This run uses the ASAP7 PDK with modified .lib files. The gates' delay, capacitance and power values were changed, so the results differ from those of the original ASAP7. The other PDK files (.lef, .gds, wire RC) are unchanged.

[config.mk]
export PLATFORM = asap7
export DESIGN_NAME = mem_word_ctrl_flat
export DESIGN_NICKNAME = d
export VERILOG_FILES = /design/src/rtl/mem_word_ctrl_if.sv /design/src/rtl/mem_word_ctrl.sv /design/src/flat_wrapper.sv
export SDC_FILE = /design/constraint.sdc
export NUM_CORES = 1
export LEC_CHECK = 0
export BUFFER_PORTS_ARGS = -buffer_cell BUFx2_ASAP7_75t_R
export CORE_MARGIN = 1
export CORE_UTILIZATION = 40
export CORNER = WC
export DETAILED_ROUTE_END_ITERATION = 6
export HOLD_SLACK_MARGIN = 3.0
export MAX_ROUTING_LAYER = M5
export SLEW_MARGIN = 10
export SYNTH_ARGS = -nofsm -noshare
export SYNTH_HDL_FRONTEND = slang
export SYNTH_SLANG_ARGS = --single-unit
export WC_NLDM_LIB_FILES = /design/modified/asap7sc7p5t_AO_RVT_SS_nldm_211120.lib /design/modified/asap7sc7p5t_INVBUF_RVT_SS_nldm_220122.lib /design/modified/asap7sc7p5t_OA_RVT_SS_nldm_211120.lib /design/modified/asap7sc7p5t_SIMPLE_RVT_SS_nldm_211120.lib /design/modified/asap7sc7p5t_SEQ_RVT_SS_nldm_220123.lib
[constraint.sdc]
# times in ps, capacitances in fF
create_clock -name clk -period 480 [get_ports clk]
set_input_delay 24 -clock clk [delete_from_list [all_inputs] [get_ports clk]]
set_output_delay 24 -clock clk [all_outputs]
set_load 0.5 [all_outputs]
[src/rtl/mem_word_ctrl_if.sv]
// rtl/mem_word_ctrl_if.sv - request and byte-RAM bus bundle for the load/store sequencer
interface mem_word_ctrl_if #(
    parameter int ADDR_W = 8
);
    logic              REQ;
    logic              WE;
    logic [1:0]        SIZE;
    logic              SIGNED;
    logic [ADDR_W-1:0] ADDR;
    logic [31:0]       WDATA;
    logic [31:0]       RDATA;
    logic              BUSY;
    logic              DONE;
    logic              ERR;
    logic [ADDR_W-1:0] W_ADDR;
    logic [7:0]        W_DATA;
    logic [ADDR_W-1:0] DATA_ADDR;
    logic              RW_ENABLE;
    logic [7:0]        R_DATA;

    // Memory stage plus RAM side: drives requests and read bytes, observes results
    modport master (
        output REQ, WE, SIZE, SIGNED, ADDR, WDATA, R_DATA,
        input  RDATA, BUSY, DONE, ERR, W_ADDR, W_DATA, DATA_ADDR, RW_ENABLE
    );

    // The sequencer itself
    modport slave (
        input  REQ, WE, SIZE, SIGNED, ADDR, WDATA, R_DATA,
        output RDATA, BUSY, DONE, ERR, W_ADDR, W_DATA, DATA_ADDR, RW_ENABLE
    );
endinterface

[src/rtl/mem_word_ctrl.sv]
// rtl/mem_word_ctrl.sv - byte/halfword/word load-store sequencer onto a byte-wide big-endian RAM
module mem_word_ctrl #(
    parameter int ADDR_W = 8
) (
    input logic            clk,
    input logic            rst,
    mem_word_ctrl_if.slave bus
);

    typedef enum logic [2:0] {
        IDLE,
        STORE,
        LOAD,
        LWAIT,
        FIN
    } state_t;

    state_t            state;
    logic [2:0]        idx;       // next byte to issue; 1 after the first issue
    logic [2:0]        n_bytes;
    logic [ADDR_W-1:0] base;
    logic [31:0]       wdata_q;
    logic [1:0]        size_q;
    logic              signed_q;
    logic [23:0]       asm_q;     // bytes received so far, most significant first
    logic              req_err;
    logic [2:0]        req_n;

    // Byte i of the used part of d, most significant used byte first
    function automatic logic [7:0] pick_byte(input logic [31:0] d, input logic [1:0] size,
                                             input logic [2:0] i);
        logic [7:0] b;
        b = 8'h00;
        case (size)
            2'b00:   b = d[7:0];
            2'b01:   b = (i == 3'd0) ? d[15:8] : d[7:0];
            default: begin
                case (i[1:0])
                    2'd0:    b = d[31:24];
                    2'd1:    b = d[23:16];
                    2'd2:    b = d[15:8];
                    default: b = d[7:0];
                endcase
            end
        endcase
        return b;
    endfunction

    // Sign or zero extension of an assembled load value
    function automatic logic [31:0] extend(input logic [31:0] raw, input logic [1:0] size,
                                           input logic sgn);
        logic [31:0] r;
        case (size)
            2'b00:   r = {{24{sgn & raw[7]}}, raw[7:0]};
            2'b01:   r = {{16{sgn & raw[15]}}, raw[15:0]};
            default: r = raw;
        endcase
        return r;
    endfunction

    // Request decode: alignment/size check and byte count, used only at acceptance
    always_comb begin
        req_err = (bus.SIZE == 2'b11)
                | ((bus.SIZE == 2'b01) & bus.ADDR[0])
                | ((bus.SIZE == 2'b10) & (bus.ADDR[1:0] != 2'b00));
        case (bus.SIZE)
            2'b00:   req_n = 3'd1;
            2'b01:   req_n = 3'd2;
            default: req_n = 3'd4;
        endcase
    end

    // Sequencer: state, latched request and every registered output
    always_ff @(posedge clk or negedge rst) begin
        if (!rst) begin
            state         <= IDLE;
            idx           <= '0;
            n_bytes       <= '0;
            base          <= '0;
            wdata_q       <= '0;
            size_q        <= '0;
            signed_q      <= 1'b0;
            asm_q         <= '0;
            bus.RDATA     <= '0;
            bus.BUSY      <= 1'b0;
            bus.DONE      <= 1'b0;
            bus.ERR       <= 1'b0;
            bus.W_ADDR    <= '0;
            bus.W_DATA    <= '0;
            bus.DATA_ADDR <= '0;
            bus.RW_ENABLE <= 1'b0;
        end else begin
            case (state)
                IDLE: begin
                    if (bus.REQ) begin
                        base     <= bus.ADDR;
                        wdata_q  <= bus.WDATA;
                        size_q   <= bus.SIZE;
                        signed_q <= bus.SIGNED;
                        n_bytes  <= req_n;
                        asm_q    <= '0;
                        bus.BUSY <= 1'b1;
                        if (req_err) begin
                            // Rejected before any RAM strobe is raised
                            state    <= FIN;
                            idx      <= '0;
                            bus.DONE <= 1'b1;
                            bus.ERR  <= 1'b1;
                        end else if (bus.WE) begin
                            state         <= STORE;
                            idx           <= 3'd1;
                            bus.RW_ENABLE <= 1'b1;
                            bus.W_ADDR    <= bus.ADDR;
                            bus.W_DATA    <= pick_byte(bus.WDATA, bus.SIZE, 3'd0);
                        end else begin
                            state         <= LOAD;
                            idx           <= 3'd1;
                            bus.DATA_ADDR <= bus.ADDR;
                        end
                    end
                end
                STORE: begin
                    if (idx == n_bytes) begin
                        state         <= FIN;
                        bus.RW_ENABLE <= 1'b0;
                        bus.W_ADDR    <= '0;
                        bus.W_DATA    <= '0;
                        bus.DONE      <= 1'b1;
                    end else begin
                        idx        <= idx + 3'd1;
                        bus.W_ADDR <= base + ADDR_W'(idx);
                        bus.W_DATA <= pick_byte(wdata_q, size_q, idx);
                    end
                end
                LOAD: begin
                    // The RAM answers one cycle late, so the first edge has no byte yet
                    if (idx != 3'd1) begin
                        asm_q <= {asm_q[15:0], bus.R_DATA};
                    end
                    if (idx == n_bytes) begin
                        state         <= LWAIT;
                        bus.DATA_ADDR <= '0;
                    end else begin
                        idx           <= idx + 3'd1;
                        bus.DATA_ADDR <= base + ADDR_W'(idx);
                    end
                end
                LWAIT: begin
                    state     <= FIN;
                    bus.RDATA <= extend({asm_q, bus.R_DATA}, size_q, signed_q);
                    bus.DONE  <= 1'b1;
                end
                FIN: begin
                    state    <= IDLE;
                    bus.DONE <= 1'b0;
                    bus.ERR  <= 1'b0;
                    bus.BUSY <= 1'b0;
                end
                default: state <= IDLE;
            endcase
        end
    end

endmodule

[src/flat_wrapper.sv]
// flat-port wrapper written by rule: the top's interface ports become plain ports
module mem_word_ctrl_flat 
#(
    parameter int ADDR_W = 8
)
  (clk, rst, bus_REQ, bus_WE, bus_SIZE, bus_SIGNED, bus_ADDR, bus_WDATA, bus_R_DATA, bus_RDATA, bus_BUSY, bus_DONE, bus_ERR, bus_W_ADDR, bus_W_DATA, bus_DATA_ADDR, bus_RW_ENABLE);
  mem_word_ctrl_if #(.ADDR_W(ADDR_W)) bus_i ();
  input logic clk;
  input logic rst;
  input wire logic [$bits(bus_i.REQ)-1:0] bus_REQ;
  input wire logic [$bits(bus_i.WE)-1:0] bus_WE;
  input wire logic [$bits(bus_i.SIZE)-1:0] bus_SIZE;
  input wire logic [$bits(bus_i.SIGNED)-1:0] bus_SIGNED;
  input wire logic [$bits(bus_i.ADDR)-1:0] bus_ADDR;
  input wire logic [$bits(bus_i.WDATA)-1:0] bus_WDATA;
  input wire logic [$bits(bus_i.R_DATA)-1:0] bus_R_DATA;
  output wire logic [$bits(bus_i.RDATA)-1:0] bus_RDATA;
  output wire logic [$bits(bus_i.BUSY)-1:0] bus_BUSY;
  output wire logic [$bits(bus_i.DONE)-1:0] bus_DONE;
  output wire logic [$bits(bus_i.ERR)-1:0] bus_ERR;
  output wire logic [$bits(bus_i.W_ADDR)-1:0] bus_W_ADDR;
  output wire logic [$bits(bus_i.W_DATA)-1:0] bus_W_DATA;
  output wire logic [$bits(bus_i.DATA_ADDR)-1:0] bus_DATA_ADDR;
  output wire logic [$bits(bus_i.RW_ENABLE)-1:0] bus_RW_ENABLE;
  assign bus_i.REQ = bus_REQ;
  assign bus_i.WE = bus_WE;
  assign bus_i.SIZE = bus_SIZE;
  assign bus_i.SIGNED = bus_SIGNED;
  assign bus_i.ADDR = bus_ADDR;
  assign bus_i.WDATA = bus_WDATA;
  assign bus_i.R_DATA = bus_R_DATA;
  assign bus_RDATA = bus_i.RDATA;
  assign bus_BUSY = bus_i.BUSY;
  assign bus_DONE = bus_i.DONE;
  assign bus_ERR = bus_i.ERR;
  assign bus_W_ADDR = bus_i.W_ADDR;
  assign bus_W_DATA = bus_i.W_DATA;
  assign bus_DATA_ADDR = bus_i.DATA_ADDR;
  assign bus_RW_ENABLE = bus_i.RW_ENABLE;
  mem_word_ctrl #(.ADDR_W(ADDR_W)) u_core (.clk(clk), .rst(rst), .bus(bus_i));
endmodule
[asap7_excerpts/config.mk]
# Excerpt of asap7/config.mk
# A value set with ?= is a default, which the design's own settings replace.
export DONT_USE_CELLS          = *x1p*_ASAP7* *xp*_ASAP7*
export DONT_USE_CELLS          += SDF* ICG*
export IO_PLACER_H             ?= M4
export IO_PLACER_V             ?= M5
export MIN_ROUTING_LAYER       ?= M2
export MIN_CLK_ROUTING_LAYER   ?= M4
export MAX_ROUTING_LAYER       ?= M7
[asap7_excerpts/tech.lef]
# Excerpt of asap7/lef/asap7_tech_1x_201209.lef
LAYER M2
  TYPE ROUTING ;
  DIRECTION HORIZONTAL ;
  WIDTH 0.018 ;
  PITCH 0.045 0.036 ;
END M2
LAYER M3
  TYPE ROUTING ;
  DIRECTION VERTICAL ;
  PITCH 0.036 ;
  WIDTH 0.018 ;
END M3
LAYER M4
  TYPE ROUTING ;
  DIRECTION HORIZONTAL ;
  PITCH 0.048 ;
  WIDTH 0.024 ;
END M4
LAYER M5
  TYPE ROUTING ;
  DIRECTION VERTICAL ;
  PITCH 0.048 ;
  WIDTH 0.024 ;
END M5
LAYER M6
  TYPE ROUTING ;
  DIRECTION HORIZONTAL ;
  PITCH 0.064 ;
  WIDTH 0.032 ;
END M6
LAYER M7
  TYPE ROUTING ;
  DIRECTION VERTICAL ;
  PITCH 0.064 ;
  WIDTH 0.032 ;
  TYPE ROUTING ;
  DIRECTION VERTICAL ;
END M7
# Excerpt of asap7/lef/asap7sc7p5t_28_R_1x_220121a.lef
SITE asap7sc7p5t
  CLASS CORE ;
  SIZE 0.054 BY 0.270 ;
END asap7sc7p5t
[asap7_excerpts/setRC.tcl]
# Excerpt of asap7/setRC.tcl
# Resistance in kohm and capacitance in fF, per um of wire. Final timing uses extracted values instead.
set_layer_rc -layer M2 -resistance 4.62311E-02 -capacitance 1.84542E-01
set_layer_rc -layer M3 -resistance 3.63251E-02 -capacitance 1.53955E-01
set_layer_rc -layer M4 -resistance 2.03083E-02 -capacitance 1.89434E-01
set_layer_rc -layer M5 -resistance 1.93005E-02 -capacitance 1.71593E-01
set_layer_rc -layer M6 -resistance 1.18619E-02 -capacitance 1.76146E-01
set_layer_rc -layer M7 -resistance 1.25311E-02 -capacitance 1.47030E-01
set_wire_rc -signal -resistance 3.23151E-02 -capacitance 1.73323E-01
set_wire_rc -clock -resistance 5.13971E-02 -capacitance 1.44549E-01
[asap7_excerpts/modified/cells.lib]
/* modified .lib: these are not the original PDK's values */
/* Excerpt of the modified library that the flow read. It holds, for a selection of cell families,
   the type with the most instances after synthesis of run 1. Some cells of the worst setup path
   after synthesis of run 1 are included. Some of that path's arcs have their delay table, with only
   the index points near the path's slews and loads. Of an arc's conditions, only those that set its
   delay on the path are kept. Further tables are examples, with their first few index points only.
   Units and nominal conditions, the same in each file, are given once. Other cells, attributes and
   tables are omitted. */
/* /design/modified/asap7sc7p5t_AO_RVT_SS_nldm_211120.lib (modified) */
library (asap7sc7p5t_AO_RVT_SS_nldm_211120) {
  delay_model : table_lookup;
  capacitive_load_unit (1,ff);
  leakage_power_unit : "1pW";
  time_unit : "1ps";
  voltage_unit : "1V";
  input_threshold_pct_fall : 50;
  input_threshold_pct_rise : 50;
  nom_voltage : 0.63;
  output_threshold_pct_fall : 50;
  output_threshold_pct_rise : 50;
  slew_lower_threshold_pct_fall : 10;
  slew_lower_threshold_pct_rise : 10;
  slew_upper_threshold_pct_fall : 90;
  slew_upper_threshold_pct_rise : 90;
  lu_table_template (delay_template_7x7_x1) {
    variable_1 : input_net_transition;
    variable_2 : total_output_net_capacitance;
  }
  power_lut_template (power_template_7x7_x1) {
    variable_1 : input_transition_time;
    variable_2 : total_output_net_capacitance;
  }
  cell (AO21x1_ASAP7_75t_R) {
    area : 0.08748;
    leakage_power () {
      value : 1739.17;
    }
    pin (Y) {
      direction : output;
      function : "(A1 * A2) + (B)";
      max_capacitance : 46.08;
      internal_power () {
        related_pin : "B";
        when : "(!A1 * !A2)";
        rise_power (power_template_7x7_x1) {
          index_1 ("5, 10, 20");
          index_2 ("0.72, 1.44");
          values ( \
            "0.0445864, 0.046049", \
            "0.0432949, 0.0448141", \
            "0.0409203, 0.0422645" \
          );
        }
      }
    }
    pin (A1) {
      direction : input;
      capacitance : 0.689438;
    }
    pin (A2) {
      direction : input;
      capacitance : 0.707858;
    }
    pin (B) {
      direction : input;
      capacitance : 0.709049;
    }
  }
  cell (AO221x1_ASAP7_75t_R) {
    area : 0.1458;
    pin (Y) {
      direction : output;
      function : "(A1 * A2) + (B1 * B2) + (C)";
      max_capacitance : 46.08;
      timing () {
        related_pin : "B1";
        timing_sense : positive_unate;
        timing_type : combinational;
        when : "(A1 * !A2 * B2 * !C)";
        cell_rise (delay_template_7x7_x1) {
          index_1 ("20, 40");
          index_2 ("0.72, 1.44");
          values ( \
            "31.5586, 36.4263", \
            "37.0988, 41.9551" \
          );
        }
      }
    }
    pin (A1) {
      direction : input;
      capacitance : 0.585788;
    }
    pin (A2) {
      direction : input;
      capacitance : 0.542255;
    }
    pin (B1) {
      direction : input;
      capacitance : 0.648099;
    }
    pin (B2) {
      direction : input;
      capacitance : 0.604422;
    }
    pin (C) {
      direction : input;
      capacitance : 0.600179;
    }
  }
}
/* /design/modified/asap7sc7p5t_INVBUF_RVT_SS_nldm_220122.lib (modified) */
library (asap7sc7p5t_INVBUF_RVT_SS_nldm_211120) {
  lu_table_template (delay_template_7x7_x1) {
    variable_1 : input_net_transition;
    variable_2 : total_output_net_capacitance;
  }
  cell (BUFx2_ASAP7_75t_R) {
    area : 0.0729;
    leakage_power () {
      value : 2470.53;
    }
    pin (Y) {
      direction : output;
      function : "A";
      max_capacitance : 92.16;
    }
    pin (A) {
      direction : input;
      capacitance : 0.754685;
    }
  }
  cell (BUFx3_ASAP7_75t_R) {
    area : 0.08748;
    pin (Y) {
      direction : output;
      function : "A";
      max_capacitance : 92.16;
      timing () {
        related_pin : "A";
        timing_sense : positive_unate;
        timing_type : combinational;
        cell_fall (delay_template_7x7_x1) {
          index_1 ("10, 20");
          index_2 ("5.76, 11.52, 23.04");
          values ( \
            "23.0482, 29.5433, 41.8543", \
            "25.4348, 31.9352, 44.2558" \
          );
        }
      }
    }
    pin (A) {
      direction : input;
      capacitance : 0.875683;
    }
  }
  cell (INVx1_ASAP7_75t_R) {
    area : 0.04374;
    leakage_power () {
      value : 1315.31;
    }
    pin (Y) {
      direction : output;
      function : "!A";
      max_capacitance : 46.08;
      timing () {
        related_pin : "A";
        timing_sense : negative_unate;
        timing_type : combinational;
        cell_rise (delay_template_7x7_x1) {
          index_1 ("20, 40");
          index_2 ("5.76, 11.52");
          values ( \
            "58.6752, 103.917", \
            "68.0766, 113.181" \
          );
        }
      }
    }
    pin (A) {
      direction : input;
      capacitance : 0.613492;
    }
  }
}
/* /design/modified/asap7sc7p5t_OA_RVT_SS_nldm_211120.lib (modified) */
library (asap7sc7p5t_OA_RVT_SS_nldm_211120) {
  lu_table_template (delay_template_7x7_x1) {
    variable_1 : input_net_transition;
    variable_2 : total_output_net_capacitance;
  }
  cell (OA21x2_ASAP7_75t_R) {
    area : 0.10206;
    pin (Y) {
      direction : output;
      function : "(A1 * B) + (A2 * B)";
      max_capacitance : 92.16;
      timing () {
        related_pin : "B";
        timing_sense : positive_unate;
        timing_type : combinational;
        when : "(A1 * !A2)";
        cell_rise (delay_template_7x7_x1) {
          index_1 ("5, 10, 20");
          index_2 ("1.44, 2.88, 5.76");
          values ( \
            "24.4723, 29.0066, 36.9097", \
            "25.5336, 30.0441, 37.9461", \
            "27.4856, 32.0048, 39.9092" \
          );
        }
      }
    }
    pin (A1) {
      direction : input;
      capacitance : 0.754117;
    }
    pin (A2) {
      direction : input;
      capacitance : 0.798098;
    }
    pin (B) {
      direction : input;
      capacitance : 0.781464;
    }
  }
  cell (OAI21x1_ASAP7_75t_R) {
    area : 0.11664;
    leakage_power () {
      value : 2081.04;
    }
    pin (Y) {
      direction : output;
      function : "(!A1 * !A2) + (!B)";
      max_capacitance : 46.08;
    }
    pin (A1) {
      direction : input;
      capacitance : 1.51151;
    }
    pin (A2) {
      direction : input;
      capacitance : 1.28532;
    }
    pin (B) {
      direction : input;
      capacitance : 1.71631;
    }
  }
}
/* /design/modified/asap7sc7p5t_SIMPLE_RVT_SS_nldm_211120.lib (modified) */
library (asap7sc7p5t_SIMPLE_RVT_SS_nldm_211120) {
  lu_table_template (delay_template_7x7_x1) {
    variable_1 : input_net_transition;
    variable_2 : total_output_net_capacitance;
  }
  power_lut_template (power_template_7x7_x1) {
    variable_1 : input_transition_time;
    variable_2 : total_output_net_capacitance;
  }
  cell (AND2x2_ASAP7_75t_R) {
    area : 0.08748;
    leakage_power () {
      value : 2529.48;
    }
    pin (Y) {
      direction : output;
      function : "(A * B)";
      max_capacitance : 92.16;
      timing () {
        related_pin : "A";
        timing_sense : positive_unate;
        timing_type : combinational;
        cell_rise (delay_template_7x7_x1) {
          index_1 ("5, 10, 20");
          index_2 ("1.44, 2.88");
          values ( \
            "25.2151, 30.271", \
            "26.4858, 31.5392", \
            "28.8201, 33.8577" \
          );
        }
      }
    }
    pin (A) {
      direction : input;
      capacitance : 0.443021;
    }
    pin (B) {
      direction : input;
      capacitance : 0.485484;
    }
  }
  cell (FAx1_ASAP7_75t_R) {
    area : 0.20412;
    leakage_power () {
      value : 3046.51;
    }
    pin (CON) {
      direction : output;
      function : "(!A * !B) + (!A * !CI) + (!B * !CI)";
      max_capacitance : 46.08;
      timing () {
        related_pin : "CI";
        timing_sense : negative_unate;
        timing_type : combinational;
        when : "(A * !B)";
        cell_fall (delay_template_7x7_x1) {
          index_1 ("80, 160");
          index_2 ("1.44, 2.88");
          values ( \
            "38.8546, 50.1038", \
            "51.9609, 66.9386" \
          );
        }
      }
    }
    pin (SN) {
      direction : output;
      function : "(A * B * !CI) + (A * !B * CI) + (!A * B * CI) + (!A * !B * !CI)";
      max_capacitance : 46.08;
    }
    pin (A) {
      direction : input;
      capacitance : 1.81593;
    }
    pin (B) {
      direction : input;
      capacitance : 1.98695;
    }
    pin (CI) {
      direction : input;
      capacitance : 1.50779;
    }
  }
  cell (NAND2x1_ASAP7_75t_R) {
    area : 0.08748;
    leakage_power () {
      value : 1060.7;
    }
    pin (Y) {
      direction : output;
      function : "(!A) + (!B)";
      max_capacitance : 46.08;
      timing () {
        related_pin : "A";
        timing_sense : negative_unate;
        timing_type : combinational;
        cell_rise (delay_template_7x7_x1) {
          index_1 ("5, 10, 20");
          index_2 ("0.72, 1.44, 2.88");
          values ( \
            "18.1154, 23.8596, 35.1059", \
            "20.1053, 25.8988, 37.1917", \
            "24.3866, 30.145, 41.4383" \
          );
        }
      }
    }
    pin (A) {
      direction : input;
      capacitance : 1.07288;
    }
    pin (B) {
      direction : input;
      capacitance : 1.07236;
    }
  }
  cell (NOR2x1_ASAP7_75t_R) {
    area : 0.08748;
    leakage_power () {
      value : 1420.16;
    }
    pin (Y) {
      direction : output;
      function : "(!A * !B)";
      max_capacitance : 46.08;
      timing () {
        related_pin : "A";
        timing_sense : negative_unate;
        timing_type : combinational;
        cell_rise (delay_template_7x7_x1) {
          index_1 ("5, 10, 20");
          index_2 ("0.72, 1.44");
          values ( \
            "17.2914, 23.0576", \
            "19.3152, 25.1241", \
            "22.8187, 28.671" \
          );
        }
      }
      internal_power () {
        related_pin : "B";
        rise_power (power_template_7x7_x1) {
          index_1 ("5, 10");
          index_2 ("0.72, 1.44");
          values ( \
            "0.0931128, 0.0944679", \
            "0.0906162, 0.0922418" \
          );
        }
      }
    }
    pin (A) {
      direction : input;
      capacitance : 1.24107;
    }
    pin (B) {
      direction : input;
      capacitance : 1.26146;
    }
  }
  cell (OR3x1_ASAP7_75t_R) {
    area : 0.08748;
    leakage_power () {
      value : 1165.69;
    }
    pin (Y) {
      direction : output;
      function : "(A) + (B) + (C)";
      max_capacitance : 46.08;
      timing () {
        related_pin : "C";
        timing_sense : positive_unate;
        timing_type : combinational;
        cell_fall (delay_template_7x7_x1) {
          index_1 ("10, 20");
          index_2 ("0.72, 1.44");
          values ( \
            "42.069, 47.3221", \
            "43.9753, 49.2203" \
          );
        }
      }
    }
    pin (A) {
      direction : input;
      capacitance : 0.708441;
    }
    pin (B) {
      direction : input;
      capacitance : 0.659065;
    }
    pin (C) {
      direction : input;
      capacitance : 0.659737;
    }
  }
  cell (TIEHIx1_ASAP7_75t_R) {
    area : 0.04374;
    leakage_power () {
      value : 1.15109;
    }
    pin (H) {
      direction : output;
      function : "1";
    }
  }
  cell (XOR2x2_ASAP7_75t_R) {
    area : 0.16038;
    leakage_power () {
      value : 4641.06;
    }
    pin (Y) {
      direction : output;
      function : "(A * !B) + (!A * B)";
      max_capacitance : 92.16;
      timing () {
        related_pin : "B";
        timing_sense : negative_unate;
        timing_type : combinational;
        when : "A";
        cell_rise (delay_template_7x7_x1) {
          index_1 ("20, 40, 80");
          index_2 ("1.44, 2.88");
          values ( \
            "62.3513, 69.3515", \
            "70.122, 77.1029", \
            "81.7105, 88.6738" \
          );
        }
      }
    }
    pin (A) {
      direction : input;
      capacitance : 0.906563;
    }
    pin (B) {
      direction : input;
      capacitance : 0.964237;
    }
  }
}
/* /design/modified/asap7sc7p5t_SEQ_RVT_SS_nldm_220123.lib (modified) */
library (asap7sc7p5t_SEQ_RVT_SS_nldm_220123) {
  lu_table_template (delay_template_7x7) {
    variable_1 : input_net_transition;
    variable_2 : total_output_net_capacitance;
  }
  power_lut_template (passive_power_template_7x1) {
    variable_1 : input_transition_time;
  }
  cell (DFFASRHQNx1_ASAP7_75t_R) {
    area : 0.37908;
    leakage_power () {
      value : 5005.49;
    }
    pin (QN) {
      direction : output;
      function : "IQN";
      max_capacitance : 46.08;
      timing () {
        related_pin : "CLK";
        timing_sense : non_unate;
        timing_type : rising_edge;
        cell_fall (delay_template_7x7) {
          index_1 ("5, 10, 20");
          index_2 ("1.44, 2.88, 5.76");
          values ( \
            "83.4195, 96.6214, 115.733", \
            "85.143, 98.3475, 117.446", \
            "88.5636, 101.773, 120.88" \
          );
        }
      }
    }
    pin (CLK) {
      direction : input;
      capacitance : 0.568516;
      internal_power () {
        when : "(!D * !RESETN * !SETN * !QN)";
        rise_power (passive_power_template_7x1) {
          index_1 ("5, 10");
          values ( \
            "0.167692, 0.16645" \
          );
        }
      }
    }
    pin (D) {
      direction : input;
      capacitance : 0.691432;
    }
    pin (RESETN) {
      direction : input;
      capacitance : 0.922273;
    }
    pin (SETN) {
      direction : input;
      capacitance : 1.3446;
    }
    ff (IQN,IQNN) {
      clear : "!SETN";
      clocked_on : "CLK";
      next_state : "!D";
      preset : "!RESETN";
    }
  }
}
(results with the modified .lib)
### Word level (Yosys, flattened, before mapping)

Index checks and enable logic that the tools add are counted.

* register bits: 136
* latch bits: 0
* bits in writable memories: 0
* bits in read-only memories: 0
* input bits: 55
* output and inout port bits: 60
* word-level logic and storage cells: 112
* memories: 0

* add/sub/neg operators: 2
* $mul: 0
* divide/modulo/power cells: 0
* magnitude comparators: 0
* equal/unequal tests: 21
* shift-type cells: 0
* muxes and demuxes: 45
* bitwise logic cells: 6
* reductions and logical operators: 22

Operators by type and width (count)
* $mux 8: 12
* $pmux 8 s2: 5
* $pmux 32 s2: 1
* $mux 24: 2
* $pmux 24 s2: 1
* $pmux 8 s3: 1
* $mux 3: 6
* $pmux 3 s2: 2
* $pmux 3 s4: 1
* $reduce_and 3->1: 4
* $reduce_and 4->1: 3
* $ne 2x2->1 const B: 5
* $reduce_bool 2->1: 5
* $mux 1: 9
* $add 8x3->8: 1
* $ne 2x1->1 const B: 4
* $eq 2x1->1 const B: 3
* $eq 2x2->1 const B: 3
* $eq 3x2->1 const B: 2
* $logic_not 2->1: 3
* $logic_not 3->1: 2
* $pmux 1 s2: 3
* $reduce_and 5->1: 1
* $and 1x1->1: 4
* 11 further kinds: 13

### Logic depth before layout (Yosys ltp)

Gate-level depths: netlist of run 1.

* depth in word-level cells: 7
* gate-level depth with buffers: 9
* gate-level depth less buffers: 7

### Worst setup path before layout of run 1

OpenSTA, ideal clock, no wires.

* path kind: register -> register
* start: register u_core.idx[1]
* end: register, netlist name u_core.bus.DATA_ADDR[6]
* setup time: 31.2 ps
* data arrival time: 456.5 ps
* data required time: 448.8 ps
* slack: -7.7 ps
* stages on the path, launching flop included: 10
* buffers on the path: 2
* clock period less this slack: 487.7 ps
* path through: DFFASRHQNx1 > BUFx6f > BUFx3 > INVx1 > FAx1 > MAJx2 > OR3x1 > XOR2x2 > AO221x1 > OA21x2

* cells in the longest elaborated chain, start to end: 3
* elaborated cells between the ends (all ways): 4
* those cells by class: add/sub: 1; eq/ne: 1; mux: 2

Ends and longest elaborated chain
* from (decl): line mem_word_ctrl.sv:19 `logic [2:0] idx;`
* from (signal assigned): line mem_word_ctrl.sv:130 `idx <= idx + 3'd1;`
* from (signal assigned): line mem_word_ctrl.sv:144 `idx <= idx + 3'd1;`
* $add 8x3->8 / $eq 3x3->1 (equally long branches): line mem_word_ctrl.sv:145, mem_word_ctrl.sv:140
* $mux 8 (*): line mem_word_ctrl.sv:140 `if (idx == n_bytes) begin`
* $pmux 8 s2 (*): line mem_word_ctrl.sv:93 `case (state)`

Every way passes the cells marked *; elsewhere a longest branch is shown, timed or not.
A chain may end at the register's enable or synchronous reset.

### Worst setup path after layout of run 1

* start: register u_core.state[0]
* end: register u_core.wdata_q[16]

* cells in the longest elaborated chain, start to end: 2

Ends and longest elaborated chain
* from (decl): line mem_word_ctrl.sv:18 `state_t state;`
* from (signal assigned): line mem_word_ctrl.sv:76 `state <= IDLE;`
* from (signal assigned): line mem_word_ctrl.sv:105 `state <= FIN;`
* from (signal assigned): line mem_word_ctrl.sv:110 `state <= STORE;`
* $logic_not 3->1: line mem_word_ctrl.sv:93
* $reduce_and 2->1 (no line)
* to (signal assigned): line mem_word_ctrl.sv:97 `wdata_q <= bus.WDATA;`
* to (decl): line mem_word_ctrl.sv:22 `logic [31:0] wdata_q;`

Every way passes these cells.

### Use of the excerpt's cells after synthesis of run 1

Instances and area
* DFFASRHQNx1: count 135, area 51.176 µm²
* AO21x1: count 98, area 8.573 µm²
* INVx1: count 86, area 3.762 µm²
* NOR2x1: count 49, area 4.287 µm²
* OR3x1: count 39, area 3.412 µm²
* BUFx2: count 35, area 2.552 µm²
* AND2x2: count 29, area 2.537 µm²
* OAI21x1: count 21, area 2.449 µm²
* OA21x2: count 19, area 1.939 µm²
* NAND2x1: count 12, area 1.050 µm²
* XOR2x2: count 6, area 0.962 µm²
* BUFx3: count 5, area 0.437 µm²
* AO221x1: count 4, area 0.583 µm²
* FAx1: count 1, area 0.204 µm²
* TIEHIx1: count 1, area 0.044 µm²
* other types (26): count 158, area 19.144 µm²
* all cells: count 698, area 103.110 µm²

### Cell delays on the worst setup path before layout of run 1

OpenSTA, ideal clock, no wires.

* path kind: register -> register
* launch clock arrival: 0.0 ps

Arcs
* DFFASRHQNx1: timing arc CLK to QN, edges rise to fall, slew at the input 0.0 ps, output load 1.67 fF, arc delay 83.8 ps, arrival at the output 83.8 ps
* BUFx6f: timing arc A to Y, edges fall to fall, slew at the input 43.9 ps, output load 6.96 fF, arc delay 26.8 ps, arrival at the output 110.6 ps
* BUFx3: timing arc A to Y, edges fall to fall, slew at the input 12.8 ps, output load 8.08 fF, arc delay 26.3 ps, arrival at the output 137.0 ps
* INVx1: timing arc A to Y, edges fall to rise, slew at the input 22.0 ps, output load 6.56 fF, arc delay 65.9 ps, arrival at the output 202.8 ps
* FAx1: timing arc CI to CON, edges rise to fall, slew at the input 118.6 ps, output load 1.91 fF, arc delay 49.4 ps, arrival at the output 252.3 ps
* MAJx2: timing arc C to Y, edges fall to fall, slew at the input 58.1 ps, output load 0.66 fF, arc delay 40.0 ps, arrival at the output 292.2 ps
* OR3x1: timing arc C to Y, edges fall to fall, slew at the input 13.0 ps, output load 0.96 fF, arc delay 44.4 ps, arrival at the output 336.6 ps
* XOR2x2: timing arc B to Y, edges fall to rise, slew at the input 21.2 ps, output load 1.32 fF, arc delay 62.2 ps, arrival at the output 398.8 ps
* AO221x1: timing arc B1 to Y, edges rise to rise, slew at the input 22.9 ps, output load 0.78 fF, arc delay 32.8 ps, arrival at the output 431.6 ps
* OA21x2: timing arc B to Y, edges rise to rise, slew at the input 18.6 ps, output load 0.69 fF, arc delay 24.9 ps, arrival at the output 456.5 ps

* data arrival time: 456.5 ps
* data required time: 448.8 ps
* slack: -7.7 ps

(results with the modified .lib)
==> key figures, run 1 <==
Clock tree
  – Clock Latency Late Sink: roughly 91 ps
  – Clock tree buffer depth: 2
  – Num CTS Buffers: 17
  – CTS clk-pin slew, worst paths: 16 ps
  – TritonCTS clock tree: built
  – Depth of the CTS H-tree: 4
  – Clk root buf: BUFx4
  – Post-CTS Setup Bufs: 0
  – Post-CTS Hold Buffers: roughly 180
  – # clock sinks: 135

Synth
  – Post-synthesis async set-or-reset flop share: 100.0%
  – Leading area contributor after synthesis: DFFASRHQNx1
  – Top cells by area, synth: DFFASRHQNx1, AO21x1, AOI22x1, NOR2x1, INVx1
  – Area share of fa/ha/maj cells after synthesis: less than 1%
  – Synth unique cells: slightly above 40
  – Syn Inst Count: 698
  – Synthesized area: just over 100 um2
  – Post-synthesis compound-gate area fraction: between 20% and 30%
  – Ys Warns: 1
  – Most frequent cell after synthesis: DFFASRHQNx1
  – FF+latch count, synth: ~140
  – Main flop type after synthesis: DFFASRHQNx1
  – Largest family of logic cells by synthesized area: compound AO/OA/AOI/OAI gates
  – Simple-Gate Fraction of Synth Area: about 18%
  – Yosys top cell area share: 49.63%
  – Syn avg cell area: 0.1477 um2
  – Seq/Total Area, Yosys: between 40% and 50%
  – Top post-synthesis cells by count: DFFASRHQNx1, AO21x1, INVx1
  – XOR/XNOR share of the synthesized area: 1.739%

Global routing
  – Grt total ovfl: 0
  – Pin count of the biggest net entering global routing: 94
  – First-pass GRT wire length: between 3000 and 4000 um
  – Total track usage: between 10% and 20%
  – Number of global-route vias before repair: roughly 7600

Cells and area
  – Layout Utilization: ~54%
  – Area of the multi-input gates: 44.64 um2
  – Post-Layout Inst Area: 138.0 um2
  – Area delta synth->final: 33.85%
  – Layout Cells excl Fill: between 1000 and 1500
  – ANT cells: 0
  – FF+latch area: around 51 um2
  – Fin nets: between 1000 and 1500
  – Number of fill cells: about 1400
  – Fraction of layout cells with a size suffix above 1: 42.05%

Setup path
  – Startpoint Class: register
  – Worst-path fanout max: 56
  – Setup crit end kind: register
  – Critical Path AT: 520 ps
  – WP data required: between 500 and 600 ps
  – Critical path class: register to register

Detailed routing
  – DR vias: approximately 8000
  – DRT Wirelength: ~2400 um
  – Residual DRC: 0
  – Post-route ant nets: 0
  – Via density: between 6 and 7
  – Detailed Routing Iterations Pass 1: 4
  – Detailed Route Iter0 Violations: between 150 and 200
  – Routed len/inst: 1.915 um

Placement
  – Port bufs: about 110
  – Routability congestion estimate from global placement: just under 0.6
  – Hpwl dp: 1654 um
  – Placed Instances: roughly 1000
  – Placed cell area: 119.4 um2

Run
  – Max cap viols: 0

Timing
  – Sum of negative setup slack: 0 ps
  – Hold Slack: ~5.3 ps
  – Unrepaired setup endpoints after global routing: no
  – Min Tclk post-route: 460.5 ps
  – Max Slew Vio Count: 0
  – Final setup viols: 0
  – Least-Margin Pin Slew: approximately 220 ps
  – Setup Skew: 7.140 ps
  – Fmax: 2171 MHz
  – Final Hold Fails: 0
  – Relative slew slack: 30.30%
  – Final worst-path cycle share: a little over nine tenths

Floorplanning
  – Chip width: between 15 and 20 um
  – Ports: about 120
  – Chip height: roughly 18 um
  – Starting Density: about two fifths
  – Row Count: 59
  – Total die area: between 300 and 400 um2
  – Core area: about 250 um2

Power
  – Cell area power density: 9123 nW/um2
  – Worst VDD drop: ~0.0043 V
  – Leakage: about 1.6 uW

Min path
  – Hold Crit Class: input port to register

Status
  – Outcome: complete, no violations
-- path summary, 6_finish.rpt --
check	start	end	slack, ps	cells after the start
setup / recovery	u_core.state[0]$_DFFE_PN0P_	u_core.wdata_q[16]$_DFFE_PN0P_	19	6
hold / removal	bus_SIZE[0]	u_core.n_bytes[0]$_DFFE_PN0P_	5	4
setup reg to reg	u_core.state[0]$_DFFE_PN0P_	u_core.wdata_q[16]$_DFFE_PN0P_	19	6
hold reg to reg	u_core.asm_q[21]$_DFFE_PN0P_	u_core.asm_q[21]$_DFFE_PN0P_	78	1
max in group asynchronous	rst	u_core.base[7]$_DFFE_PN0P_	380	6
min in group asynchronous	rst	u_core.bus.BUSY$_DFFE_PN0P_	18	6
-- state kept, by name (all words and copies together), names as in the netlist, 3 cells and up --
| signal | cells |
|---|---|
| u_core.bus.W_ADDR | 8 |
| u_core.idx | 3 |
| u_core.bus.DATA_ADDR | 8 |
| u_core.n_bytes | 3 |
| u_core.wdata_q | 32 |
| u_core.base | 8 |
| u_core.bus.RDATA | 32 |
| u_core.bus.W_DATA | 8 |
| u_core.asm_q | 24 |
| u_core.state | 3 |
-- logic make-up (layout without fill, tap and decap cells) --
kind of cell / count (synthesis) / in the layout
flops: 135 / 135
simple gates: 206 / 206
buf+inv: 130 / 442
compound gates: 213 / 213
other cells: 1 / 135
xor+xnor: 11 / 11
fa+ha+maj: 2 / 2
-- area by class of cell --
class                      instances  area share, %
clock buffer                      18          2.588
multi-input combinational        432          32.35
tie                              135          4.278
tap                              118          2.493
timing repair buffer             323          17.29
sequential                       135          37.08
inverter                          87          2.778
clock inverter                    14          1.141
-- worst max-delay path, cell delays in order, from the launching register on --
cell         delay, ps
DFFASRHQNx1        126
NAND2x2             83
NOR2x2              58
BUFx6f              47
NOR2x1              39
AO21x1              30
BUFx2               18
-- power by group --
group | total (uW) | internal, uW | switching (uW)
Clock | 239 | 103 | 136
Sequential | 402 | 315 | 86.1
Combinational | 619 | 228 | 389
Total | 1260 | 646 | 612
-- per-stage QoR --
step / worst slack [ps] / power, uW
after floorplan: 23.24 / 835.5
after global placement: 42.91 / 963.4
after detailed placement: 35.92 / 966.3
after CTS: 33.70 / 1262
after global routing: 13.23 / 1312
final: 19.49 / 1259
-- layout by cell type (no fill, tap or decap), types with 2 or more instances in the layout --
cell type / count
BUFx2: 313
DFFASRHQNx1: 135
TIEHIx1: 135
AO21x1: 98
INVx1: 86
NOR2x1: 49
OR3x1: 39
OR2x2: 31
AOI22x1: 30
AND2x2: 29
AND3x1: 26
OAI21x1: 21
OA21x2: 19
BUFx10: 17
OA211x2: 13
NAND2x1: 12
AND4x1: 9
INVx4: 7
BUFx3: 7
XOR2x2: 6
OA33x2: 6
INVx2: 5
AOI21x1: 4
OA222x2: 4
AO32x1: 4
AO221x1: 4
NAND2x2: 3
XNOR2x2: 3
OAI22x1: 3
NAND3x1: 2
XOR2x1: 2
AO31x2: 2
OA22x2: 2
AO222x2: 2
OR4x1: 2
CKINVDCx5p33: 2
-- metal layers --
metal  global-route usage [%]  vias to the layer above  wire length, um
M7                          -                        -                0
M6                          -                        0                0
M5                      2.503                        0               76
M4                      2.035                       78              190
M3                      19.06                      401             1225
M2                      21.02                     4408              925
M1                          -                     3111                -
Power figures use the tool's default switching activity.
==> run 2: changes to the inputs <==
- BUFFER_PORTS_ARGS: -buffer_cell BUFx2_ASAP7_75t_R -> -buffer_cell BUFx4_ASAP7_75t_R
(results with the modified .lib)
==> run 2 against run 1 <==
Net effect:
- cell area rose by 0.69%
- sequential share of layout area down 0.25 points
- first-iteration DRC count up 3.7%
- clock power about the same
- hold slack improved by 2.3 ps
- core utilization rose by 0.37 points
- highest routed layer unchanged
==> key figures, run 2 (synthesis gave the netlist of run 1 again) <==
Floorplanning
  – Core area: roughly 250 um2
  – Ports: around 120
  – Chip width: approximately 18 um
  – Starting Density: 40.49%
  – Row Count: between 50 and 60
  – Chip height: approximately 18 um
  – Total die area: 326.0 um2

Status
  – Outcome: complete, no violations

Timing
  – Fmax: roughly 2200 MHz
  – Final setup viols: 0
  – Unrepaired setup endpoints after global routing: no
  – Min Tclk post-route: about 460 ps
  – Final WS setup: roughly 23 ps
  – Least-Margin Pin Slew: 216.1 ps
  – Final Hold Fails: 0
  – Max Slew Vio Count: 0
  – Setup Skew: ~9.3 ps
  – Sum of negative setup slack: 0 ps
  – Relative slew slack: 32.46%
  – Final worst-path cycle share: between 90% and 100%

Placement
  – Placed cell area: 122.8 um2
  – Routability congestion estimate from global placement: around 0.57
  – Port bufs: about 110
  – Setup slack at placement: approximately 37 ps
  – Hpwl dp: between 1500 and 2000 um

Setup path
  – Top delay family on crit path: simple AND/OR/NAND/NOR gates
  – Critical path class: register to register
  – R2R cell count: 8
  – Critical Path Most Common Cell: BUFx2
  – Critical Path AT: 539 ps
  – Worst-path cell chain: BUFx3 > XOR2x1 > OR3x2 > BUFx2 > AND2x2 > AO32x1 > AO21x1 > BUFx2
  – WP data required: about 560 ps
  – WP depth: 8
  – Worst Path Buf+Inv: 3
  – Worst-path fanout max: 14
  – Worst path slowest cell: DFFASRHQNx1
  – Crit path largest cell delay: about 110 ps
  – Flop-to-flop setup slack: ~23 ps
  – Worst r2r dst: u_core.bus.W_ADDR[7]$_DFFE_PN0P_
  – FF-to-FF Start: u_core.idx[1]$_DFFE_PN0P_
  – Setup crit end kind: register
  – Startpoint Class: register

Detailed routing
  – DR WL M3: between 1000 and 1500 um
  – DR vias: about 8000
  – Detailed Route Iter0 Violations: around 170
  – Residual DRC: 0
  – Post-route ant nets: 0
  – Detailed Routing Iterations Pass 1: 4
  – DRT Wirelength: between 2000 and 2500 um
  – Via density: 6.466
  – Routed length on M2: ~900 um
  – WL M4: about 170 um
  – Routed len/inst: between 1.5 and 2 um

Clock tree
  – Clk root buf: BUFx4
  – Clock Latency Late Sink: slightly above 90 ps
  – # clock sinks: 135
  – CTS clk-pin slew, worst paths: about 17 ps
  – TritonCTS clock tree: built
  – Post-CTS Setup Bufs: 0
  – Depth of the CTS H-tree: 4
  – Num CTS Buffers: 17
  – Clock tree buffer depth: 2

Cells and area
  – Fraction of layout cells with a size suffix above 1: between 40% and 50%
  – Area delta synth->final: 34.77%
  – Fin nets: around 1200
  – Most frequent cells in the layout: BUFx2, DFFASRHQNx1, TIEHIx1
  – ANT cells: 0
  – Most common cell after layout, fill and taps aside: BUFx2
  – Post-Layout Inst Area: 139.0 um2
  – Largest registers in the final layout: u_core.bus.RDATA x32, u_core.wdata_q x32, u_core.asm_q x24

Run
  – Max cap viols: 0

Global routing
  – Pin count of the biggest net entering global routing: just under 80
  – First-pass GRT wire length: about 3800 um
  – Grt total ovfl: 0
  – Number of global-route vias before repair: about 7600
  – Total track usage: 11.95%

Min path
  – Hold Crit Class: input port to register
  – Min-Delay Path Depth: 4
  – Hold_sp: bus_ADDR[2]
  – Worst hold endpoint: u_core.bus.W_ADDR[2]$_DFFE_PN0P_

Power
  – Leakage: 1.718 uW
  – Worst VDD drop: between 0.003 and 0.004 V
  – Cell area power density: slightly above 9000 nW/um2
## run 2: worst max path at each step
| stage | from | endpoint |
|---|---|---|
| finish | u_core.idx[1]$_DFFE_PN0P_ | u_core.bus.W_ADDR[7]$_DFFE_PN0P_ |
| global route | u_core.idx[1]$_DFFE_PN0P_ | u_core.bus.W_ADDR[7]$_DFFE_PN0P_ |
| CTS | u_core.idx[1]$_DFFE_PN0P_ | u_core.bus.W_ADDR[7]$_DFFE_PN0P_ |
| detailed placement | u_core.state[1]$_DFFE_PN0P_ | u_core.bus.W_DATA[0]$_DFFE_PN0P_ |
| global placement | u_core.idx[1]$_DFFE_PN0P_ | u_core.bus.W_DATA[6]$_DFFE_PN0P_ |
| floorplan | u_core.idx[0]$_DFFE_PN0P_ | u_core.bus.DATA_ADDR[6]$_DFFE_PN0P_ |
## run 2: what timing repair did
item                       in CTS  in global routing
hold endpoints to repair      153                  4
hold buffers                  149                  3
setup endpoints to repair       0                  0
## run 2: area by class of cell
type                       count  area, um2
multi-input combinational    432      44.64
tie                          135      5.905
tap                          118      3.441
timing repair buffer         293      25.00
sequential                   135      51.18
fill                        1405      115.7
clock buffer                  18      3.572
inverter                      87      3.835
clock inverter                14      1.385
## run 2: worst register-to-register path: cells and delay by family (launching register included)
kind | cells | stage delay, ps
and+or+nand+nor | 2 | 119
DFF | 1 | 107
buffers and inverters | 3 | 101
AOI/OAI and AO/OA | 2 | 68
xor gates and xnor gates | 1 | 52
## run 2: through the flow
stage	hold slack, ps	power [uW]	cells	util [%]
floorplan	-2.271	835.5	832	-
global placement	52.14	995.7	1048	48.24
detailed placement	53.31	999.0	1048	48.24
finish	7.585	1288	1232	54.58
CTS	3.237	1290	1229	54.49
global route	4.780	1342	1232	54.58
## run 2: layer usage
layer  GRT usage [%]  vias up  share of wire [%]
M3             19.05      393                 51
M5             2.491        0                3.2
M2             21.14     4448                 38
M6                 -        0                  0
M4             2.072       76                7.2
M1                 -     3049                  -
M7                 -        -                  0
## run 2: report_power, final
group	internal, uW	switching, uW	leakage [uW]
Sequential	315	85.0	0.382
Clock	103	136	0.131
Combinational	256	391	1.20
==> run 3: changes to the inputs <==
- SETUP_SLACK_MARGIN: not set -> 50.0
(results with the modified .lib)
==> run 3 against run 2 <==
Net effect:
- count of clock-buffer cells in the layout grew 4
- critical path depth down 1
- maximum frequency is 7.1% higher
- cell area up 1.8%
- die area unchanged
- clock power up 13%
- flip-flop and latch count unchanged
- register-to-register slack better by 30 ps
- first-iteration DRC count grew 19%
- global-route usage grew 0.21 points
- final cell count is 1.2% higher
- critical endpoint is now u_core.bus.DATA_ADDR[6]$_DFFE_PN0P_
==> key figures, run 3 (synthesis gave the netlist of run 1 again) <==
Floorplanning
  – Starting Density: between 40 and 50%
  – Row Count: just under 60
  – Ports: roughly 120
  – Chip height: between 15 and 20 um
  – Core area: approximately 250 um2
  – Total die area: between 300 and 400 um2
  – Chip width: 18.06 um

Cells and area
  – Layout Utilization: between 50% and 60%
  – Area delta synth->final: 37.19%
  – ANT cells: 0
  – Layout Cells excl Fill: 1247
  – Fin nets: about 1200
  – Most frequent cells in the layout: BUFx2, DFFASRHQNx1, TIEHIx1
  – Fraction of layout cells with a size suffix above 1: a little over two fifths
  – Largest registers in the final layout: u_core.bus.RDATA x32, u_core.wdata_q x32, u_core.asm_q x24
  – Most common cell after layout, fill and taps aside: BUFx2

Setup path
  – Worst Path Buf+Inv: 0
  – Flop-to-flop setup slack: between 50 and 60 ps
  – Top delay family on crit path: flip-flops
  – Critical Path AT: 485 ps
  – Crit path largest cell delay: 118 ps
  – Worst-path fanout max: 4
  – Startpoint Class: register
  – WP data required: roughly 540 ps
  – Setup crit end kind: register
  – Critical path class: register to register
  – Worst path slowest cell: DFFASRHQNx1
  – Worst-path cell chain: NOR2x2 > FAx1 > MAJx2 > OR3x1 > XOR2x2 > AO221x1 > OA21x2

Timing
  – Relative slew slack: between 30% and 40%
  – Setup Skew: 6.897 ps
  – Sum of negative setup slack: 0 ps
  – Final WS setup: approximately 53 ps
  – Unrepaired setup endpoints after global routing: yes
  – Min Tclk post-route: about 430 ps
  – Least-Margin Pin Slew: 200.9 ps
  – Final Hold Fails: 0
  – Max Slew Vio Count: 0
  – Final worst-path cycle share: about nine tenths
  – Fmax: ~2300 MHz
  – Final setup viols: 0

Clock tree
  – TritonCTS clock tree: built
  – # clock sinks: about 140
  – Depth of the CTS H-tree: 4
  – Clk root buf: BUFx4
  – Num CTS Buffers: 17
  – Clock Latency Late Sink: between 90 and 100 ps
  – Clock tree buffer depth: 2
  – CTS clk-pin slew, worst paths: about 16 ps

Global routing
  – Grt total ovfl: 0
  – Pin count of the biggest net entering global routing: 80
  – Total track usage: 12.16%
  – Number of global-route vias before repair: between 7000 and 8000
  – First-pass GRT wire length: between 3000 and 4000 um

Detailed routing
  – Via density: 6.345
  – Routed length on M2: 920 um
  – DRT Wirelength: roughly 2400 um
  – Routed len/inst: roughly 2.0 um
  – Residual DRC: 0
  – DR vias: about 7900
  – Detailed Route Iter0 Violations: ~200
  – DR WL M3: around 1300 um
  – Detailed Routing Iterations Pass 1: 4
  – Post-route ant nets: 0
  – WL M4: around 180 um

Placement
  – Routability congestion estimate from global placement: roughly 0.57
  – Port bufs: ~110
  – Placed Instances: about 1000
  – Setup slack at placement: around 40 ps
  – Hpwl dp: 1693 um

Status
  – Outcome: complete, no violations

Run
  – Max cap viols: 0

Power
  – Worst VDD drop: around 0.0039 V
  – Leakage: about 1.8 uW
  – Cell area power density: 9415 nW/um2
  – Total power: around 1300 uW

Min path
  – Hold Crit Class: input port to register
## run 3: layout make-up
type                       count  area, um2
multi-input combinational    432      44.76
fill                        1395      113.2
inverter                      87      3.937
clock buffer                  22      4.389
clock inverter                10      1.327
tap                          118      3.441
sequential                   135      51.18
tie                          135      5.905
timing repair buffer         308      26.52
## run 3: metrics by stage
step | area [um2] | hold WS (ps)
final | 141.5 | 5.944
after floorplan | 109.2 | -2.271
after detailed placement | 123.1 | 45.95
after global placement | 123.1 | 45.06
after CTS | 140.7 | 3.430
after global routing | 141.5 | 3.814
## run 3: metal layers
| layer | GRT usage [%] | part of all wire [%] | vias up |
|---|---|---|---|
| M4 | 2.023 | 7.5 | 81 |
| M1 | - | - | 3080 |
| M5 | 2.615 | 3.2 | 0 |
| M2 | 21.31 | 38 | 4341 |
| M7 | - | 0 | - |
| M3 | 19.57 | 52 | 410 |
| M6 | - | 0 | 0 |
## run 3: what timing repair did
| item | 4_1_cts | 5_1_grt |
|---|---|---|
| hold buffers | 154 | 2 |
| setup endpoints to repair | 43 | 48 |
| endpoints found under the hold margin | 133 | 2 |
| setup buffers | 6 | 6 |
| pin swaps | 1 | 3 |
## run 3: final timing paths
check / end / cells past startpoint / startpoint
min reg2reg: u_core.asm_q[17]$_DFFE_PN0P_ / 1 / u_core.asm_q[17]$_DFFE_PN0P_
min: u_core.base[0]$_DFFE_PN0P_ / 4 / bus_ADDR[0]
max in group asynchronous: u_core.bus.W_DATA[1]$_DFFE_PN0P_ / 7 / rst
max: u_core.bus.DATA_ADDR[6]$_DFFE_PN0P_ / 7 / u_core.base[0]$_DFFE_PN0P_
max reg2reg: u_core.bus.DATA_ADDR[6]$_DFFE_PN0P_ / 7 / u_core.base[0]$_DFFE_PN0P_
min in group asynchronous: u_core.bus.RDATA[31]$_DFFE_PN0P_ / 7 / rst
## run 3: power breakdown
part / switching (uW) / total (uW) / internal [uW] / leakage, uW
Combinational: 395 / 662 / 265 / 1.26
Clock: 144 / 269 / 125 / 0.156
Sequential: 86.0 / 402 / 315 / 0.382
## run 3: worst min-delay path, delay by kind of cell
family	cells	cell delay [ps]
buffers and inverters	3	64
AOI/OAI and AO/OA	1	26
